--- src/rtl/mul_err_pkg.sv ---
// Shared types and constants for the multiplier error sweeper.
package mul_err_pkg;

  typedef enum logic [1:0] {
    IDLE  = 2'd0,
    RUN   = 2'd1,
    DRAIN = 2'd2,
    DONE  = 2'd3
  } sweep_state_t;

  localparam int unsigned DRAIN_CYC = 2;

  function automatic int unsigned n_pairs(input int unsigned w, input int unsigned lo);
    int unsigned span;
    span = (32'd1 << w) - lo;
    return span * span;
  endfunction

endpackage

--- src/rtl/mul_err_sweeper_if.sv ---
// Operand/product bus between the sweeper and the multiplier under test.
interface mul_err_sweeper_if #(
  parameter int W = 8
);
  logic [W-1:0]   mul_a;
  logic [W-1:0]   mul_b;
  logic [2*W-1:0] mul_s;

  modport master (output mul_a, output mul_b, input mul_s);
  modport slave  (input mul_a, input mul_b, output mul_s);
endinterface

--- src/rtl/mul_err_sweeper_err_accum.sv ---
// Stage 2: absolute error of a captured product and the four result registers.
module err_accum #(
  parameter int W     = 8,
  parameter int ACC_W = 32
) (
  input  logic             clk,
  input  logic             rst_n,
  input  logic             valid,
  input  logic [2*W-1:0]   mul_s_q,
  input  logic [2*W-1:0]   exact_q,
  input  logic             clr,
  output logic [ACC_W-1:0] sum_err,
  output logic [2*W-1:0]   max_err,
  output logic [2*W-1:0]   num_wrong,
  output logic [2*W-1:0]   num_correct
);

  logic [2*W:0]     dfull;
  logic [2*W:0]     dmag;
  logic [2*W-1:0]   diff;
  logic [ACC_W-1:0] sum_q, sum_d;
  logic [2*W-1:0]   max_q, max_d;
  logic [2*W-1:0]   wrong_q, wrong_d;
  logic [2*W-1:0]   correct_q, correct_d;

  // One extra bit keeps the sign of the difference; its magnitude always fits in 2W bits.
  always_comb begin
    dfull = {1'b0, mul_s_q} - {1'b0, exact_q};
    dmag  = dfull[2*W] ? (~dfull + 1'b1) : dfull;
    diff  = dmag[2*W-1:0];
  end

  always_comb begin
    sum_d     = sum_q;
    max_d     = max_q;
    wrong_d   = wrong_q;
    correct_d = correct_q;
    if (clr) begin
      sum_d     = '0;
      max_d     = '0;
      wrong_d   = '0;
      correct_d = '0;
    end else if (valid) begin
      sum_d = sum_q + ACC_W'(diff);
      if (diff > max_q) begin
        max_d = diff;
      end
      if (diff != '0) begin
        wrong_d = wrong_q + 1'b1;
      end else begin
        correct_d = correct_q + 1'b1;
      end
    end
  end

  always_ff @(posedge clk or negedge rst_n) begin
    if (!rst_n) begin
      sum_q     <= '0;
      max_q     <= '0;
      wrong_q   <= '0;
      correct_q <= '0;
    end else begin
      sum_q     <= sum_d;
      max_q     <= max_d;
      wrong_q   <= wrong_d;
      correct_q <= correct_d;
    end
  end

  assign sum_err     = sum_q;
  assign max_err     = max_q;
  assign num_wrong   = wrong_q;
  assign num_correct = correct_q;

endmodule

--- src/rtl/mul_err_sweeper.sv ---
// Sweeps all operand pairs LO..2^W-1 through an external multiplier and accumulates its error metrics.
module mul_err_sweeper
  import mul_err_pkg::*;
#(
  parameter int W     = 8,
  parameter int LO    = 1,
  parameter int ACC_W = 32
) (
  input  logic                    clk,
  input  logic                    rst_n,
  input  logic                    start,
  input  logic                    abort,
  mul_err_sweeper_if.master       mul,
  output logic                    busy,
  output logic                    done,
  output logic [ACC_W-1:0]        sum_err,
  output logic [2*W-1:0]          max_err,
  output logic [2*W-1:0]          num_wrong,
  output logic [2*W-1:0]          num_correct
);

  localparam logic [W-1:0] OP_LO  = W'(LO);
  localparam logic [W-1:0] OP_MAX = '1;

  sweep_state_t   state_q, state_d;
  logic [W-1:0]   a_q, a_d;
  logic [W-1:0]   b_q, b_d;
  logic [1:0]     drain_q, drain_d;
  logic           v1_q, v1_d;
  logic [2*W-1:0] s1_q, s1_d;
  logic [2*W-1:0] ex_q, ex_d;
  logic           clr;
  logic           acc_valid;

  always_comb begin
    state_d = state_q;
    a_d     = a_q;
    b_d     = b_q;
    drain_d = drain_q;
    v1_d    = 1'b0;
    s1_d    = s1_q;
    ex_d    = ex_q;
    clr     = 1'b0;
    case (state_q)
      IDLE: begin
        if (start) begin
          state_d = RUN;
          a_d     = OP_LO;
          b_d     = OP_LO;
          clr     = 1'b1;
        end
      end
      RUN: begin
        v1_d = 1'b1;
        s1_d = mul.mul_s;
        ex_d = (2*W)'(a_q) * (2*W)'(b_q);
        if (b_q == OP_MAX) begin
          b_d = OP_LO;
          if (a_q == OP_MAX) begin
            state_d = DRAIN;
            drain_d = '0;
          end else begin
            a_d = a_q + 1'b1;
          end
        end else begin
          b_d = b_q + 1'b1;
        end
      end
      DRAIN: begin
        if (drain_q == 2'(DRAIN_CYC - 1)) begin
          state_d = DONE;
        end else begin
          drain_d = drain_q + 1'b1;
        end
      end
      DONE: state_d = IDLE;
      default: state_d = IDLE;
    endcase
    // abort overrides everything, including a start seen in the same cycle
    if (abort) begin
      state_d = IDLE;
      v1_d    = 1'b0;
      clr     = 1'b0;
    end
  end

  always_ff @(posedge clk or negedge rst_n) begin
    if (!rst_n) begin
      state_q <= IDLE;
      a_q     <= '0;
      b_q     <= '0;
      drain_q <= '0;
      v1_q    <= 1'b0;
      s1_q    <= '0;
      ex_q    <= '0;
    end else begin
      state_q <= state_d;
      a_q     <= a_d;
      b_q     <= b_d;
      drain_q <= drain_d;
      v1_q    <= v1_d;
      s1_q    <= s1_d;
      ex_q    <= ex_d;
    end
  end

  assign mul.mul_a = (state_q == RUN) ? a_q : '0;
  assign mul.mul_b = (state_q == RUN) ? b_q : '0;
  assign busy      = (state_q == RUN) || (state_q == DRAIN);
  assign done      = (state_q == DONE);
  assign acc_valid = v1_q && !abort;

  err_accum #(
    .W     (W),
    .ACC_W (ACC_W)
  ) u_accum (
    .clk         (clk),
    .rst_n       (rst_n),
    .valid       (acc_valid),
    .mul_s_q     (s1_q),
    .exact_q     (ex_q),
    .clr         (clr),
    .sum_err     (sum_err),
    .max_err     (max_err),
    .num_wrong   (num_wrong),
    .num_correct (num_correct)
  );

endmodule

--- src/flat_wrapper.sv ---
// flat-port wrapper written by rule: the top's interface ports become plain ports
module mul_err_sweeper_flat import mul_err_pkg::*;
#(
  parameter int W     = 8,
  parameter int LO    = 1,
  parameter int ACC_W = 32
)
  (clk, rst_n, start, abort, busy, done, sum_err, max_err, num_wrong, num_correct, mul_mul_a, mul_mul_b, mul_mul_s);
  mul_err_sweeper_if #(.W(W)) mul_i ();
  input  logic clk;
  input  logic rst_n;
  input  logic start;
  input  logic abort;
  output logic busy;
  output logic done;
  output logic [ACC_W-1:0] sum_err;
  output logic [2*W-1:0] max_err;
  output logic [2*W-1:0] num_wrong;
  output logic [2*W-1:0] num_correct;
  output wire logic [$bits(mul_i.mul_a)-1:0] mul_mul_a;
  output wire logic [$bits(mul_i.mul_b)-1:0] mul_mul_b;
  input wire logic [$bits(mul_i.mul_s)-1:0] mul_mul_s;
  assign mul_mul_a = mul_i.mul_a;
  assign mul_mul_b = mul_i.mul_b;
  assign mul_i.mul_s = mul_mul_s;
  mul_err_sweeper #(.W(W), .LO(LO), .ACC_W(ACC_W)) u_core (.clk(clk), .rst_n(rst_n), .start(start), .abort(abort), .mul(mul_i), .busy(busy), .done(done), .sum_err(sum_err), .max_err(max_err), .num_wrong(num_wrong), .num_correct(num_correct));
endmodule
--- config.mk ---
export PLATFORM = ihp-sg13g2
export DESIGN_NAME = mul_err_sweeper_flat
export DESIGN_NICKNAME = d
export VERILOG_FILES = /design/src/rtl/mul_err_pkg.sv /design/src/rtl/mul_err_sweeper_if.sv /design/src/rtl/mul_err_sweeper_err_accum.sv /design/src/rtl/mul_err_sweeper.sv /design/src/flat_wrapper.sv
export SDC_FILE = /design/constraint.sdc
export NUM_CORES = 1
export LEC_CHECK = 0
export BUFFER_PORTS_ARGS = -buffer_cell sg13g2_buf_4
export CAP_MARGIN = 20
export CORE_ASPECT_RATIO = 1.4
export CORE_UTILIZATION = 60
export DETAILED_ROUTE_END_ITERATION = 6
export PLACE_DENSITY = 0.81
export SLEW_MARGIN = 10
export SYNTH_ARGS = -nofsm -noshare
export SYNTH_HDL_FRONTEND = slang
export SYNTH_SLANG_ARGS = --single-unit
--- constraint.sdc ---
create_clock -name clk -period 9.28 [get_ports clk]
set_input_delay 0.928 -clock clk [delete_from_list [all_inputs] [get_ports clk]]
set_output_delay 0.928 -clock clk [all_outputs]
set_load 0.05 [all_outputs]
--- ihp-sg13g2_excerpts/config.mk ---
# Some lines of ihp-sg13g2/config.mk
# The design's config.mk overrides what is set with ?=.
export DONT_USE_CELLS += \
sg13g2_lgcp_1 \
sg13g2_sighold \
sg13g2_slgcp_1 \
sg13g2_dfrbp_2
export IO_PLACER_V ?= Metal2
export IO_PLACER_H ?= Metal3
export CORE_MARGIN ?= 17.5
export PLACE_DENSITY ?= 0.65
export MIN_ROUTING_LAYER    ?= Metal2
export MAX_ROUTING_LAYER    ?= Metal5
--- ihp-sg13g2_excerpts/tech.lef ---
# Some lines of ihp-sg13g2/lef/sg13g2_tech.lef
LAYER Metal1
  TYPE ROUTING ;
  DIRECTION HORIZONTAL ;
  PITCH 0.42 ;
  WIDTH 0.16 ;
END Metal1
LAYER Metal2
  TYPE ROUTING ;
  DIRECTION VERTICAL ;
  PITCH 0.48 ;
  WIDTH 0.20 ;
END Metal2
LAYER Metal3
  TYPE ROUTING ;
  DIRECTION HORIZONTAL ;
  PITCH 0.42 ;
  WIDTH 0.20 ;
END Metal3
LAYER Metal4
  TYPE ROUTING ;
  DIRECTION VERTICAL ;
  PITCH 0.48 ;
  WIDTH 0.20 ;
END Metal4
LAYER Metal5
  TYPE ROUTING ;
  DIRECTION HORIZONTAL ;
  PITCH 0.42 ;
  WIDTH 0.20 ;
END Metal5
# Some lines of ihp-sg13g2/lef/sg13g2_stdcell.lef
SITE CoreSite
  CLASS CORE ;
  SIZE 0.48 BY 3.78 ;
END CoreSite
--- ihp-sg13g2_excerpts/setRC.tcl ---
# Some lines of ihp-sg13g2/setRC.tcl
# Resistance in kohm and capacitance in pF, per um of wire. Final timing uses extracted values instead.
set_layer_rc -layer Metal2 -resistance 2.53519E-03 -capacitance 1.69121E-04
set_layer_rc -layer Metal3 -resistance 1.54329E-03 -capacitance 1.82832E-04
set_layer_rc -layer Metal4 -resistance 6.31424E-04 -capacitance 1.66454E-04
set_layer_rc -layer Metal5 -resistance 6.84051E-04 -capacitance 8.57431E-05
set_wire_rc -signal -resistance 2.07259E-03 -capacitance 1.73072E-04
set_wire_rc -clock -resistance 2.48603E-03 -capacitance 1.44812E-04
--- ihp-sg13g2_excerpts/cells.lib ---
/* Excerpt of the cell library that the flow read, with its values unchanged. Cells: for some kinds
   of gate, the type with the most total area after synthesis of the first run. Some cells of the
   worst setup path after synthesis of the first run are included. Delay tables are given for some
   arcs of that path. Of an arc's conditions, only those that set its delay on the path are kept.
   Other cells, attributes and tables are omitted. */
/* ihp-sg13g2/lib/sg13g2_stdcell_typ_1p20V_25C.lib */
library (sg13g2_stdcell_typ_1p20V_25C) {
  delay_model : table_lookup;
  capacitive_load_unit (1,pf);
  leakage_power_unit : "1pW";
  time_unit : "1ns";
  voltage_unit : "1V";
  nom_temperature : 25;
  nom_voltage : 1.2;
  operating_conditions (sg13g2_stdcell_typ_1p20V_25C) {
    process : 1;
    temperature : 25;
    voltage : 1.2;
  }
  lu_table_template (TIMING_DELAY_7x7ds1) {
    variable_1 : input_net_transition;
    variable_2 : total_output_net_capacitance;
  }
  cell (sg13g2_a221oi_1) {
    area : 14.5152;
    pin (Y) {
      direction : "output";
      function : "!((A1*A2)+(B1*B2)+C1)";
      timing () {
        related_pin : "A2";
        timing_sense : negative_unate;
        timing_type : combinational;
        when : "(A1 * !B1 * !B2 * !C1)";
        cell_fall (TIMING_DELAY_7x7ds1) {
          index_1 ("0.0186, 0.0966, 0.174, 0.3294, 0.6408, 1.263, 2.5074");
          index_2 ("0.001, 0.0234, 0.039, 0.0648, 0.108, 0.18, 0.3");
          values ( \
            "0.0552026, 0.155315, 0.220844, 0.327872, 0.505909, 0.801355, 1.29329", \
            "0.0883934, 0.192661, 0.25844, 0.365528, 0.543579, 0.839288, 1.33081", \
            "0.112074, 0.226075, 0.293782, 0.401708, 0.579876, 0.87565, 1.36818", \
            "0.147756, 0.282244, 0.356759, 0.470356, 0.651347, 0.947513, 1.43954", \
            "0.198737, 0.371859, 0.460826, 0.589753, 0.785599, 1.09101, 1.58485", \
            "0.266986, 0.505638, 0.619567, 0.780686, 1.01003, 1.34929, 1.86871", \
            "0.356952, 0.690319, 0.850505, 1.06355, 1.35743, 1.76887, 2.35952" \
          );
        }
      }
    }
    pin (A1) {
      direction : "input";
      capacitance : 0.00296655;
    }
    pin (A2) {
      direction : "input";
      capacitance : 0.00300247;
    }
    pin (B1) {
      direction : "input";
      capacitance : 0.00292453;
    }
    pin (B2) {
      direction : "input";
      capacitance : 0.00302059;
    }
    pin (C1) {
      direction : "input";
      capacitance : 0.0028559;
    }
  }
  cell (sg13g2_buf_4) {
    area : 14.5152;
    pin (X) {
      direction : "output";
      function : "A";
      timing () {
        related_pin : "A";
        timing_sense : positive_unate;
        timing_type : combinational;
        cell_rise (TIMING_DELAY_7x7ds1) {
          index_1 ("0.0186, 0.0966, 0.174, 0.3294, 0.6408, 1.263, 2.5074");
          index_2 ("0.001, 0.0936, 0.156, 0.2592, 0.432, 0.72, 1.2");
          values ( \
            "0.0708627, 0.146472, 0.190494, 0.262318, 0.382614, 0.582578, 0.915767", \
            "0.112562, 0.189354, 0.233147, 0.305124, 0.425221, 0.625319, 0.958699", \
            "0.142069, 0.221334, 0.264958, 0.336668, 0.456993, 0.657009, 0.989728", \
            "0.186016, 0.270647, 0.313167, 0.384914, 0.504516, 0.704125, 1.03711", \
            "0.250398, 0.343617, 0.387176, 0.458528, 0.576566, 0.774763, 1.10751", \
            "0.343592, 0.452729, 0.497676, 0.567669, 0.685707, 0.882699, 1.21466", \
            "0.476174, 0.609273, 0.659483, 0.731131, 0.84833, 1.04444, 1.3752" \
          );
        }
      }
    }
    pin (A) {
      direction : "input";
      capacitance : 0.00370215;
    }
  }
  cell (sg13g2_dfrbpq_1) {
    area : 48.9888;
    cell_leakage_power : 510.516;
    pin (Q) {
      direction : "output";
      function : "IQ";
    }
    pin (CLK) {
      direction : "input";
      capacitance : 0.00276968;
    }
    pin (D) {
      direction : "input";
      capacitance : 0.00141962;
    }
    pin (RESET_B) {
      direction : "input";
      capacitance : 0.00508666;
    }
    ff (IQ,IQN) {
      clear : "RESET_B'";
      clocked_on : "CLK";
      next_state : "D";
    }
  }
  cell (sg13g2_nand2_1) {
    area : 7.2576;
    cell_leakage_power : 81.2456;
    pin (Y) {
      direction : "output";
      function : "!(A*B)";
    }
    pin (A) {
      direction : "input";
      capacitance : 0.00288593;
    }
    pin (B) {
      direction : "input";
      capacitance : 0.00297812;
    }
  }
  cell (sg13g2_o21ai_1) {
    area : 9.072;
    cell_leakage_power : 126.64;
    pin (Y) {
      direction : "output";
      function : "!((A1+A2)*B1)";
    }
    pin (A1) {
      direction : "input";
      capacitance : 0.00337155;
    }
    pin (A2) {
      direction : "input";
      capacitance : 0.0033406;
    }
    pin (B1) {
      direction : "input";
      capacitance : 0.00320963;
    }
  }
  cell (sg13g2_xnor2_1) {
    area : 14.5152;
    cell_leakage_power : 194.767;
    pin (Y) {
      direction : "output";
      function : "!(A^B)";
    }
    pin (A) {
      direction : "input";
      capacitance : 0.00562179;
    }
    pin (B) {
      direction : "input";
      capacitance : 0.00508831;
    }
  }
}
Yosys cells after proc, flatten, opt, wreduce, memory -nomap -nowiden

Cells that the tools add are included.

Output and inout port bits: 98
Bits in registers: 133
Memories: 0
Input port bits: 20
ROM bits: 0
Memory bits (writable): 0
Logic and storage cells: 90
Latch bits: 0

Mux-type cells: 35
Equality and inequality tests: 16
Shift-type cells: 0
Divide/modulo/power cells: 0
Multipliers: 1
Reductions and logical operators: 17
$lt $le $gt $ge: 1
Bitwise logic cells: 1
Add/sub/neg operators: 8

Operators by type and width:

| operator                                             | number |
|---|---|
| two-way mux 16 bit                                   | 10 |
| two-way mux 32 bit                                   | 2 |
| adder 16 x 1 -> 16 bit (second input constant)       | 3 |
| two-way mux 8 bit                                    | 6 |
| adder 32 x 16 -> 32 bit                              | 1 |
| case mux 8 bit (2 select lines)                      | 2 |
| subtractor 16 x 16 -> 17 bit                         | 1 |
| adder 8 x 1 -> 8 bit (second input constant)         | 2 |
| equality test 8 bit (second input constant)          | 2 |
| > comparator 16 bit                                  | 1 |
| multiplier 8 x 8 -> 16 bit                           | 1 |
| two-way mux 2 bit                                    | 8 |
| inverter 16 bit                                      | 1 |
| nonzero test 16 bit                                  | 1 |
| AND reduction 4 bit                                  | 3 |
| nonzero test 2 bit                                   | 5 |
| != test 3 x 2 -> 1 bit (second input constant)       | 3 |
| case mux 2 bit (4 select lines)                      | 1 |
| AND reduction 2 bit                                  | 4 |
| != test 2 x 1 -> 1 bit (second input constant)       | 3 |
| != test 2 bit (second input constant)                | 3 |
| two-way mux 1 bit                                    | 5 |
| equality test 2 x 1 -> 1 bit (second input constant) | 2 |
| equality test 2 bit (second input constant)          | 2 |
| 7 further kinds                                      | 7 |

Depth between registers and ports, before layout

Gate-level depths: netlist of the first run.

Depth after elaboration: 8
Gate-level depth with buffers: 28

By module

A second synthesis of the first run with hierarchy kept.

Cell total of the unflattened synthesis: 1568
Area, all modules: 21269.2 um2

Modules (own cells, without submodules):

| module          | instances | seq. area each (um2) | area an instance (um2) | cells each |
|---|---|---|---|---|
| err_accum       | 1         | 3919.1               | 12306.8                | 891 |
| mul_err_sweeper | 1         | 2596.4               | 8962.4                 | 677 |

Least setup slack after synthesis of the first run

No wires, ideal clock.

Kind: flip-flop to flip-flop
Start point: register u_core.ex_q[1]
End point: register u_core.u_accum.sum_q[29] (netlist: u_core.u_accum.sum_err[29])
Arrival time: 2.970 ns
Path slack: 6.188 ns
Stages on the path, launching flop included: 26
Setup time: 0.122 ns
Cell sequence: dfrbpq_1 > nand2b_2 > a221oi_1 > a221oi_1 > buf_4 > nor4_2 > o21ai_1 > a221oi_1 > a221oi_1 > buf_4 > nor4_2 > mux2_1 > or2_1 > buf_1 > a22oi_1 > a22oi_1 > a22oi_1 > buf_2 > nand3_1 > and3_1 > buf_4 > nor2_1 > buf_4 > nand4_1 > xor2_1 > nor2_1

Cells in the longest elaborated chain, start to end: 7

Ends and longest elaborated chain:

| element                          | RTL line                        | RTL |
|---|---|---|
| start, declared                  | mul_err_sweeper.sv:31           | `logic [2*W-1:0] ex_q, ex_d;` |
| start signal, assigned           | mul_err_sweeper.sv:95           | `ex_q <= '0;` |
| start signal, assigned           | mul_err_sweeper.sv:103          | `ex_q <= ex_d;` |
| subtractor 16 x 16 -> 17 bit (*) | mul_err_sweeper_err_accum.sv:28 | `dfull = {1'b0, mul_s_q} - {1'b0, exact_q};` |
| inverter 16 bit                  | mul_err_sweeper_err_accum.sv:29 | `dmag = dfull[2*W] ? (~dfull + 1'b1) : dfull;` |
| adder 16 x 1 -> 16 bit           | mul_err_sweeper_err_accum.sv:29 |  |
| two-way mux 16 bit (*)           | mul_err_sweeper_err_accum.sv:29 |  |
| adder 32 x 16 -> 32 bit (*)      | mul_err_sweeper_err_accum.sv:44 | `sum_d = sum_q + ACC_W'(diff);` |
| two-way mux 32 bit (*)           | mul_err_sweeper_err_accum.sv:43 | `end else if (valid) begin` |
| two-way mux 32 bit (*)           | mul_err_sweeper_err_accum.sv:38 | `if (clr) begin` |
| end signal, assigned             | mul_err_sweeper_err_accum.sv:63 | `sum_q <= sum_d;` |
| end, declared                    | mul_err_sweeper_err_accum.sv:21 | `logic [ACC_W-1:0] sum_q, sum_d;` |

Every way passes the cells marked *; elsewhere a longest branch is shown, timed or not. The select of a mux whose other input is x is not followed.
A chain may end at the register's enable or synchronous reset.

Worst setup path in the final report of the first run

Start point: register u_core.ex_q[0]
End point: register u_core.u_accum.sum_q[26] (netlist: u_core.u_accum.sum_err[26])

The elaborated chain is that of the path after synthesis.

The excerpt's cells in the synthesized netlist of the first run

Instances and area:

| library cell     | number | area (um2) |
|---|---|---|
| dfrbpq_1         | 133    | 6515.5 |
| xnor2_1          | 124    | 1799.9 |
| nand2_1          | 223    | 1618.4 |
| o21ai_1          | 174    | 1578.5 |
| a221oi_1         | 31     | 450.0 |
| buf_4            | 14     | 203.2 |
| other types (31) | 992    | 9390.0 |
| total            | 1691   | 21555.5 |

Cell delays on the worst setup path before layout of the first run

No wires, ideal clock.

Kind: flip-flop to flip-flop
Clock arrival at the launching flip-flop: 0.0000 ns

Arcs:

| library cell  | pins   | transitions | input slew (ns) | output load (pF) | cell delay (ns) |
|---|---|---|---|---|---|
| dfrbpq_1      | CLK->Q | rise->fall  | 0.0000          | 0.0072           | 0.1606 |
| nand2b_2      | A_N->Y | fall->fall  | 0.0324          | 0.0083           | 0.1075 |
| a221oi_1      | B1->Y  | fall->rise  | 0.0442          | 0.0061           | 0.1498 |
| a221oi_1      | A2->Y  | rise->fall  | 0.1452          | 0.0036           | 0.1158 |
| buf_4         | A->X   | fall->fall  | 0.0821          | 0.0223           | 0.1078 |
| nor4_2        | B->Y   | fall->rise  | 0.0338          | 0.0181           | 0.2140 |
| o21ai_1       | A2->Y  | rise->fall  | 0.2117          | 0.0057           | 0.1062 |
| a221oi_1      | B1->Y  | fall->rise  | 0.0691          | 0.0064           | 0.1611 |
| a221oi_1      | A2->Y  | rise->fall  | 0.1490          | 0.0036           | 0.1170 |
| buf_4         | A->X   | fall->fall  | 0.0826          | 0.0170           | 0.1044 |
| nor4_2        | B->Y   | fall->rise  | 0.0300          | 0.0142           | 0.1891 |
| mux2_1        | S->X   | rise->fall  | 0.1833          | 0.0051           | 0.2071 |
| (+2 left out) | --     | --          | --              | --               | -- |
| a22oi_1       | A1->Y  | fall->rise  | 0.0374          | 0.0062           | 0.0915 |
| a22oi_1       | B2->Y  | rise->fall  | 0.0952          | 0.0029           | 0.0688 |
| a22oi_1       | B1->Y  | fall->rise  | 0.0583          | 0.0027           | 0.0826 |
| buf_2         | A->X   | rise->rise  | 0.0683          | 0.0180           | 0.1063 |
| nand3_1       | C->Y   | rise->fall  | 0.0497          | 0.0025           | 0.0764 |
| and3_1        | B->X   | fall->fall  | 0.0551          | 0.0036           | 0.0895 |
| buf_4         | A->X   | fall->fall  | 0.0246          | 0.0202           | 0.0786 |
| nor2_1        | B->Y   | fall->rise  | 0.0306          | 0.0039           | 0.0561 |
| buf_4         | A->X   | rise->rise  | 0.0550          | 0.0298           | 0.1140 |
| nand4_1       | B->Y   | rise->fall  | 0.0476          | 0.0050           | 0.1135 |
| xor2_1        | B->X   | fall->fall  | 0.1288          | 0.0028           | 0.1262 |
| nor2_1        | B->Y   | fall->rise  | 0.0652          | 0.0014           | 0.0516 |

Arrival time: 2.9701 ns
Required time: 9.1577 ns
Path slack: 6.1876 ns

==> qor.yml, run 1 <==
status:
  status: "finished with violations"
  violations: "max-fanout violations"
global_route:
  grt_pass1_vias: 10400
  metal4_usage: 0.00639
  antenna_found_initial: 0
  grt.total_usage: 0.107
  grt_use_metal3: 0.137
  grt-ovfl-total: 0
  grt_pass1_wl_mm: 65.9
  grt_util_metal2: 0.303
  grt_max_degree: 17
  grt_busiest_layer: "Metal2"
die:
  nWellTaps: 0
  fp.dieW_um: 195
  rows: 58
  start_util: 0.615
  coreArea_sq_um: 35000
  die_area_sq_um: 50600
  chipHeight_um: 259
  io_pins: 118
final_layout:
  utilization: 0.677
  syn_to_final_growth_pct: 10.1
  final_cells: 1756
  insertedDiodeCount: 0
  drive_gt1_frac: 0.105
  final_nets: 1773
  fin_area_sq_um: 23700
sta:
  whs_ps: 288
  finalClockSkew_ps: 38.6
  rsz0062_at_grt: "false"
  slew_headroom: 0.760
  hold_viol: 0
  finalWorstPathRequiredPeriod_ps: 4370
  timing.fmax_mhz: 229
  worstMarginPinSlew_ps: 602
  setup_viol: 0
  setup_tns_ps: 0
  slew_viol_final: 0
  drv_fanout: 1
  post-route-worst-setup-slack_ps: 4910
  fin_crit_sh: 0.471
clock_tree:
  ctsResizeCount: 0
  numClockSinks: 133
  clk_path_buf_depth: 3
  cts_hold_buffers: 0
  cts-htree-levels: 5
  cts_tree: "built"
  cts_setup_buffers: 0
  cts_inserted_buffers: 49
  insertion_delay_ps: 380
  clk_pin_slew_ps: 30
  clockRootBuffer: "buf_8"
power_and_ir_drop:
  power.total_mw: 2.84
  p_leak_nw: 851
  pwr_density_cell_nw_per_um2: 120
  irDropWorstVdd_mv: 3.19
route:
  dr.pass1.iters: 5
  wl_mm: 41.6
  antenna_left: 0
  routed-via-count: 11400
  vias_per_cell: 6.48
  drt_iter0_drc: 882
  dr_wl_metal4_mm: 3.39
  wl_metal3_mm: 15.2
  wire_per_inst_um: 23.7
  wl_metal2_mm: 22.9
  drcViolationCount: 0
logic_synthesis:
  synth_compound_area_frac: 0.170
  avgSynthCellArea_sq_um: 12.7
  synth.distinct_cells: 37
  synth_cells: 1691
  synth-xor-area-share: 0.128
  synth_comb_area_leader: "simple AND/OR/NAND/NOR gates"
  synth_top_area_frac: 0.302
  yosys_warnings: 1
  synth-seq-cells: 133
  synthTopCellsByArea: "dfrbpq_1 (30%), xnor2_1 (8.3%), nand2_1 (7.5%), o21ai_1 (7.3%), buf_1 (5.3%)"
  syn-num-nets: 1711
  netlist_area_sq_um: 21600
  synth_most_common_cell: "nand2_1"
  synthMuxAreaShare: 0.0185
  synthTopCellsByCount: "nand2_1 (223), o21ai_1 (174), buf_1 (156)"
  synth_seq_area_share: 0.302
  yosys.area_share.simple: 0.282
  synth_area_leader_cell: "dfrbpq_1"
  synth_flop_cell: "dfrbpq_1"
flow_run:
  max_cap_violations: 0
critical_path:
  required_ps: 9530
  crit_fanout: 8
  critical_path_class: "flip-flop to flip-flop"
  cp-start-kind: "flip-flop"
  arrival_ps: 4620
  crit_path_end_kind: "flip-flop"
hold_path:
  hold_class: "flip-flop to flip-flop"
place:
  dp_slack_ps: 5080
  finalWeightedCongestion: 0.522
  dp.cells: 1702
  hpwlAfterDp_mm: 33.2
  port_buffers: 117
  dpl_cell_area_sq_um: 22200
[state kept, by name (all words and copies together) (netlist names)]
| name | flops |
|---|---|
| u_core.ex_q | 16 |
| u_core.s1_q | 16 |
| u_core.state_q | 2 |
| u_core.drain_q | 2 |
| u_core.v1_q | 1 |
| u_core.u_accum.num_correct | 16 |
| u_core.a_q | 8 |
| u_core.b_q | 8 |
| u_core.u_accum.sum_err | 32 |
| u_core.u_accum.num_wrong | 16 |
| u_core.u_accum.max_err | 16 |
[cell usage in the layout (no fill, tap or decap), drive strengths merged, types with 16 or more instances in the layout]
master and n:
a21oi 77, nand4 18, and3 16, inv 74, o21ai 174, nor3 41
a21o 42, a221oi 31, nand2b 45, xor2 66, a22oi 36, and2 53
dfrbpq 133, xnor2 124, nor2b 30, nand2 227, mux2 22, nor2 160
buf 263, or2 30, nand3 59
[where the power goes]
part / switching [mW] / internal (mW)
registers: 0.0952 / 0.928
clock network: 0.209 / 0.512
logic: 0.697 / 0.398
total: 1.00 / 1.84
[layout make-up]
type                            count  area [sq um]
Clock buffer                       49          1500
Multi-Input combinational cell   1286         12900
Timing Repair Buffer              214          2400
Inverter                           69           376
Fill cell                        1799         11300
Sequential cell                   133          6520
Clock inverter                      5          27.2
[layer usage]
metal,vias to the layer above,share of wire
Metal2,5064,0.55
Metal4,17,0.082
Metal1,5799,-
Metal5,-,0.0019
Metal3,503,0.36
[cells by family (layout without fill, tap and decap cells)]
family,count (synthesis),count (layout)
AO/OA/AOI/OAI,360,360
XOR/XNOR,190,190
buffers and inverters,272,337
flip-flops,133,133
multiplexers,22,22
AND/OR/NAND/NOR,714,714
[final timing paths]
path / from / endpoint / slack [ps] / cells after the start
setup reg to reg: u_core.ex_q[0] / u_core.u_accum.sum_err[26] / 4910 / 20
hold / removal: u_core.ex_q[1] / u_core.ex_q[1] / 290 / 2
hold reg to reg: u_core.ex_q[1] / u_core.ex_q[1] / 290 / 2
setup / recovery: u_core.ex_q[0] / u_core.u_accum.sum_err[26] / 4910 / 20
max in group asynchronous: rst_n / u_core.ex_q[5] / 7330 / 6
min in group asynchronous: rst_n / u_core.u_accum.num_wrong[8] / 750 / 1
[critical path, stage by stage, from the launching register on]
cell,delay (ps)
dfrbpq_1,180
nor2b_2,140
a221oi_1,110
a221oi_1,400
nor4_2,190
nor4_1,530
nor3_1,320
nor2_1,290
a221oi_1,160
a221oi_1,180
a221oi_1,110
o21ai_1,300
a21oi_1,170
a22oi_1,230
nand3_1,130
and3_1,160
nor2_1,100
buf_1,190
nand4_1,170
xor2_1,130
nor2_1,60
(Power assumes the default switching activity.)
==> inputs of run 2 (changes only) <==
--- a/config.mk
+++ b/config.mk
@@ -5,12 +5,13 @@
 export SDC_FILE = /design/constraint.sdc
 export NUM_CORES = 1
 export LEC_CHECK = 0
+export ABC_AREA = 1
 export BUFFER_PORTS_ARGS = -buffer_cell sg13g2_buf_4
 export CAP_MARGIN = 20
 export CORE_ASPECT_RATIO = 1.4
 export CORE_UTILIZATION = 60
 export DETAILED_ROUTE_END_ITERATION = 6
-export PLACE_DENSITY = 0.81
+export PLACE_DENSITY = 0.83
 export SLEW_MARGIN = 10
 export SYNTH_ARGS = -nofsm -noshare
 export SYNTH_HDL_FRONTEND = slang
==> constraint.sdc (replaced) <==
create_clock -name clk -period 4.2 [get_ports clk]
set_input_delay 0.42 -clock clk [delete_from_list [all_inputs] [get_ports clk]]
set_output_delay 0.42 -clock clk [all_outputs]
set_load 0.05 [all_outputs]
==> run 2 against run 1 <==
  * The run still ends with max-fanout violations unresolved
  * Area after synthesis is 20% lower
  * Synthesized cell count fell by 21%
  * Clock-buffer cell count unchanged
  * Sequential power up 130%
  * Via count fell by 21%
  * Utilization grew 5.8 points
  * Worst setup slack worse by 4500 ps
  * Non-clock buffer count shrank 28
  * Sequential share of layout area rose by 4.2 points
==> qor.yml, run 2 <==
place:
  hpwlAfterDp_mm: 26.3
  dp.cells: 1482
  finalWeightedCongestion: 0.502
  dp_slack_ps: 416
  port_buffers: 117
power_and_ir_drop:
  power.total_mw: 7.93
  p_int_mw: 4.75
  net-switching-power_mw: 3.18
  power_frac_comb: 0.503
  clkPwrFrac: 0.204
  irDropWorstVdd_mv: 5.21
  pwr_density_cell_nw_per_um2: 385
  p_leak_nw: 601
  swShare: 0.401
  pwr-share-seq: 0.293
sta:
  drv_fanout: 1
  finalWorstPathRequiredPeriod_ps: 3790
  whs_ps: 216
  slew_headroom: 0.885
  slew_viol_final: 0
  finalClockSkew_ps: 10.9
  setup_viol: 0
  worstMarginPinSlew_ps: 288
  post-route-worst-setup-slack_ps: 412
  timing.fmax_mhz: 264
  fin_crit_sh: 0.902
  hold_viol: 0
clock_tree:
  clk_path_buf_depth: 3
  cts_hold_buffers: 0
  numClockSinks: 133
  cts_inserted_buffers: 49
  cts_tree: "built"
  clockRootBuffer: "buf_8"
  clk_pin_slew_ps: 30
  cts-htree-levels: 5
  insertion_delay_ps: 370
route:
  drt_iter0_drc: 557
  routed-via-count: 8982
  drcViolationCount: 0
  wl_metal2_mm: 19.2
  vias_per_cell: 5.84
  wl_mm: 33.7
  dr.pass1.iters: 4
  dr_wl_metal4_mm: 1.87
  antenna_left: 0
  wire_per_inst_um: 21.9
  wl_metal3_mm: 12.6
critical_path:
  crit_top_cell: "nand2_2"
  crit_path_end_kind: "flip-flop"
  rr_worst_depth: 44
  path_delay_family: "simple AND/OR/NAND/NOR gates"
  max_stage_delay_ps: 200
  arrival_ps: 4030
  cp-start-kind: "flip-flop"
  required_ps: 4450
  crit_fanout: 8
  worst_r2r_startpoint: "u_core.s1_q[0]"
  rr_endpoint: "u_core.u_accum.sum_err[30]"
  crit_slowest_cell: "dfrbpq_1"
  r2r_setup_slack_ps: 410
  path_buf_inv: 5
  critical_path_class: "flip-flop to flip-flop"
global_route:
  grt_pass1_wl_mm: 53.9
  grt_pass1_vias: 8518
  grt.total_usage: 0.108
  grt_max_degree: 17
  grt-ovfl-total: 0
  antenna_found_initial: 0
logic_synthesis:
  synth.distinct_cells: 34
  synth-seq-cells: 133
  netlist_area_sq_um: 17200
  syn-num-nets: 1353
  synth_area_leader_cell: "dfrbpq_1"
  synth_top_area_frac: 0.380
  avgSynthCellArea_sq_um: 12.9
  synth_most_common_cell: "nand2_1"
  yosys_warnings: 1
  synth_seq_area_share: 0.380
  synthTopCellsByCount: "nand2_1 (232), nor2_1 (171), inv_1 (160)"
  synthTopCellsByArea: "dfrbpq_1 (38%), nand2_1 (9.8%), nor2_1 (7.2%), xnor2_1 (6.7%), xor2_1 (5.8%)"
  synth_flop_cell: "dfrbpq_1"
  synth_cells: 1333
final_layout:
  insertedDiodeCount: 0
  final_nets: 1555
  final_common_cell: "nand2_1"
  layout_common_cells: "nand2_1 (230), nor2_1 (169), inv_1 (165)"
  final_cells: 1538
  syn_to_final_growth_pct: 20.1
  largest_reg_flops: 32
  drive_gt1_frac: 0.144
  utilization: 0.735
flow_run:
  max_cap_violations: 0
die:
  start_util: 0.612
  coreArea_sq_um: 28000
  die_area_sq_um: 41800
  rows: 52
  chipHeight_um: 235
  io_pins: 118
  fp.dieW_um: 178
  nWellTaps: 0
status:
  violations: "max-fanout violations"
  status: "finished with violations"
hold_path:
  min_from: "abort"
  hold_class: "primary input to flip-flop"
  hold-path-endpoint: "u_core.v1_q"
  hold_depth: 2
[run 2: per-stage QoR]
step | instance area, sq um | TNS, ps
finish | 20600 | 0
detailed placement | 19000 | 0
CTS | 20600 | 0
floorplan | 17200 | 0
global placement | 19000 | 0
global route | 20600 | -4.46
[run 2: per-layer routing]
layer	vias to the layer above	track usage	share of wire
Metal1	4725	-	-
Metal2	3967	0.303	0.57
Metal3	284	0.144	0.37
Metal4	6	0.00341	0.055
Metal5	-	0	0.00065
[run 2: timing repair]
item                                    CTS  global route
setup buffers                             0             2
endpoints found under the setup margin    0             6
resized for setup                         0             4
[run 2: power by group through the flow]
stage / logic (mW) / clock network (mW) / registers, mW
detailed placement: 3.90 / 0 / 2.34
global route: 4.45 / 1.68 / 2.36
floorplan: 2.95 / 0 / 2.43
CTS: 3.94 / 1.62 / 2.33
global placement: 3.78 / 0 / 2.33
finish: 3.99 / 1.62 / 2.33
[run 2: cell families (layout without fill, tap and decap cells)]
family	after synthesis	in the layout	share of synthesized area
AND/OR/NAND/NOR	647	647	0.308
buffers and inverters	206	411	0.0739
AO/OA/AOI/OAI	192	192	0.105
XOR/XNOR	147	147	0.124
flip-flops	133	133	0.380
multiplexers	8	8	0.00857
[run 2: layout make-up]
class | instances | area (sq um)
multi-input combinational | 994 | 9380
fill | 1324 | 7420
sequential | 133 | 6520
timing repair buffer | 186 | 2210
clock buffer | 49 | 1500
inverter | 171 | 962
clock inverter | 5 | 27.2
[run 2: worst max-delay path by stage]
stage,cells after the start,startpoint,to
floorplan,49,u_core.ex_q[0],u_core.u_accum.num_wrong[15]
global placement,44,u_core.ex_q[0],u_core.u_accum.sum_err[30]
detailed placement,43,u_core.s1_q[0],u_core.u_accum.sum_err[30]
CTS,36,u_core.s1_q[0],u_core.u_accum.num_correct[14]
global route,44,u_core.s1_q[0],u_core.u_accum.sum_err[27]
finish,44,u_core.s1_q[0],u_core.u_accum.sum_err[30]
[run 2: worst register-to-register path: cells and delay by family (launching register included)]
family | cells | stage delay, ps
DFF | 1 | 200
and+or+nand+nor | 37 | 2750
buffers and inverters | 5 | 390
xor gates and xnor gates | 1 | 160
AOI/OAI and AO/OA | 1 | 150
==> inputs of run 3 (changes only) <==
--- a/config.mk
+++ b/config.mk
@@ -10,6 +10,7 @@
 export CAP_MARGIN = 20
 export CORE_ASPECT_RATIO = 1.4
 export CORE_UTILIZATION = 60
+export CTS_BUF_LIST = sg13g2_buf_4
 export DETAILED_ROUTE_END_ITERATION = 6
 export PLACE_DENSITY = 0.83
 export SLEW_MARGIN = 10
==> run 3 against run 2 <==
  * The run still ends with max-fanout violations unresolved
  * Total power shrank 11%
  * Hold slack lost 38 ps
  * Sequential share of layout area grew 1.3 points
  * Via count shrank 1.7%
  * Utilization shrank 2.9 points
  * First-iteration DRC count shrank 14%
  * Critical path type unchanged
  * Largest power group unchanged
==> qor.yml, run 3 (synthesized netlist as in run 2, its figures left out) <==
global_route:
  grt-ovfl-total: 0
  grt.total_usage: 0.105
  antenna_found_initial: 0
  grt_max_degree: 17
  grt_pass1_vias: 8399
  grt_pass1_wl_mm: 52.4
route:
  vias_per_cell: 5.74
  antenna_left: 0
  dr_wl_metal4_mm: 1.66
  wl_metal3_mm: 12.4
  dr.pass1.iters: 5
  drcViolationCount: 0
  drt_iter0_drc: 478
  wire_per_inst_um: 21.2
  wl_mm: 32.7
  highest_layer: "Metal4"
  wl_metal2_mm: 18.6
  routed-via-count: 8827
clock_tree:
  insertion_delay_ps: 390
  clockRootBuffer: "buf_4"
  cts_inserted_buffers: 49
  clk_path_buf_depth: 3
  clk_pin_slew_ps: 40
  cts-htree-levels: 5
  numClockSinks: 133
  cts_hold_buffers: 0
  cts_tree: "built"
final_layout:
  syn_to_final_growth_pct: 15.4
  layout_common_cells: "nand2_1 (231), nor2_1 (170), buf_4 (167)"
  drive_gt1_frac: 0.143
  utilization: 0.707
  largest_reg_flops: 32
  insertedDiodeCount: 0
  final_nets: 1555
  final_common_cell: "nand2_1"
  fillCellCount: 1423
  final_cells: 1538
sta:
  finalWorstPathRequiredPeriod_ps: 3800
  worstMarginPinSlew_ps: 301
  hold_viol: 0
  setup_viol: 0
  rsz0062_at_grt: "false"
  slew_headroom: 0.880
  setup_tns_ps: 0
  finalClockSkew_ps: 19.1
  fin_crit_sh: 0.905
  whs_ps: 178
  drv_fanout: 1
  timing.fmax_mhz: 263
  slew_viol_final: 0
die:
  chipHeight_um: 235
  nWellTaps: 0
  io_pins: 118
  rows: 52
  die_area_sq_um: 41800
  start_util: 0.612
  coreArea_sq_um: 28000
  fp.dieW_um: 178
critical_path:
  required_ps: 4470
  arrival_ps: 4070
  crit_fanout: 8
  max_stage_delay_ps: 210
  crit_path_end_kind: "flip-flop"
  critical_path_class: "flip-flop to flip-flop"
  cp-start-kind: "flip-flop"
  crit_slowest_cell: "dfrbpq_1"
  crit_top_cell: "nand2_2"
power_and_ir_drop:
  irDropWorstVdd_mv: 12.5
  p_leak_nw: 618
  pwr_density_cell_nw_per_um2: 357
place:
  hpwlAfterDp_mm: 26.3
  dp.cells: 1482
  finalWeightedCongestion: 0.502
  port_buffers: 117
status:
  violations: "max-fanout violations"
  status: "finished with violations"
hold_path:
  hold_class: "primary input to flip-flop"
flow_run:
  max_cap_violations: 0
-- run 3: metal layers --
metal | global-route usage | vias to the layer above
Metal1 | - | 4727
Metal4 | 0.00277 | 0
Metal3 | 0.143 | 255
Metal2 | 0.291 | 3845
Metal5 | 0 | -
-- run 3: stage by stage --
step | cell area [sq um] | setup WS (ps) | total power, mW
floorplan | 17200 | 896 | 5.38
CTS | 19800 | 400 | 7.04
detailed placement | 19000 | 416 | 6.24
finish | 19800 | 397 | 7.07
global route | 19800 | 6.25 | 7.64
global placement | 19000 | 577 | 6.11
-- run 3: area by class of cell --
| class | instances | area [sq um] | share of cell area |
|---|---|---|---|
| clock buffer | 49 | 711 | 0.0359 |
| clock inverter | 5 | 27.2 | 0.00137 |
| inverter | 171 | 962 | 0.0486 |
| multi-input combinational | 994 | 9380 | 0.474 |
| timing repair buffer | 186 | 2210 | 0.111 |
| sequential | 133 | 6520 | 0.329 |
-- run 3: where the power goes --
| group | internal (mW) | switching, mW |
|---|---|---|
| clock network | 0.429 | 0.361 |
| logic | 1.46 | 2.50 |
| registers | 2.15 | 0.168 |
-- run 3: final timing paths --
path | startpoint | to | slack (ps) | depth (start not counted)
setup / recovery | u_core.s1_q[0] | u_core.u_accum.sum_err[30] | 400 | 44
min in group asynchronous | rst_n | u_core.b_q[2] | 260 | 1
hold reg to reg | u_core.drain_q[1] | u_core.drain_q[1] | 280 | 2
max in group asynchronous | rst_n | u_core.u_accum.sum_err[19] | 2910 | 5
setup reg to reg | u_core.s1_q[0] | u_core.u_accum.sum_err[30] | 400 | 44
hold / removal | abort | u_core.v1_q | 180 | 2
-- run 3: repair_timing --
item	in CTS	in global routing
gates resized for setup	0	2
setup buffers	0	2
endpoints found under the hold margin	0	0
endpoints found under the setup margin	0	5
-- run 3: critical path, delay by kind of cell, from the launching register on --
kind                   cells  cell delay, ps
XOR/XNOR                   1             160
AO/OA/AOI/OAI              1             150
buffers and inverters      5             400
flip-flops                 1             210
AND/OR/NAND/NOR           37            2760
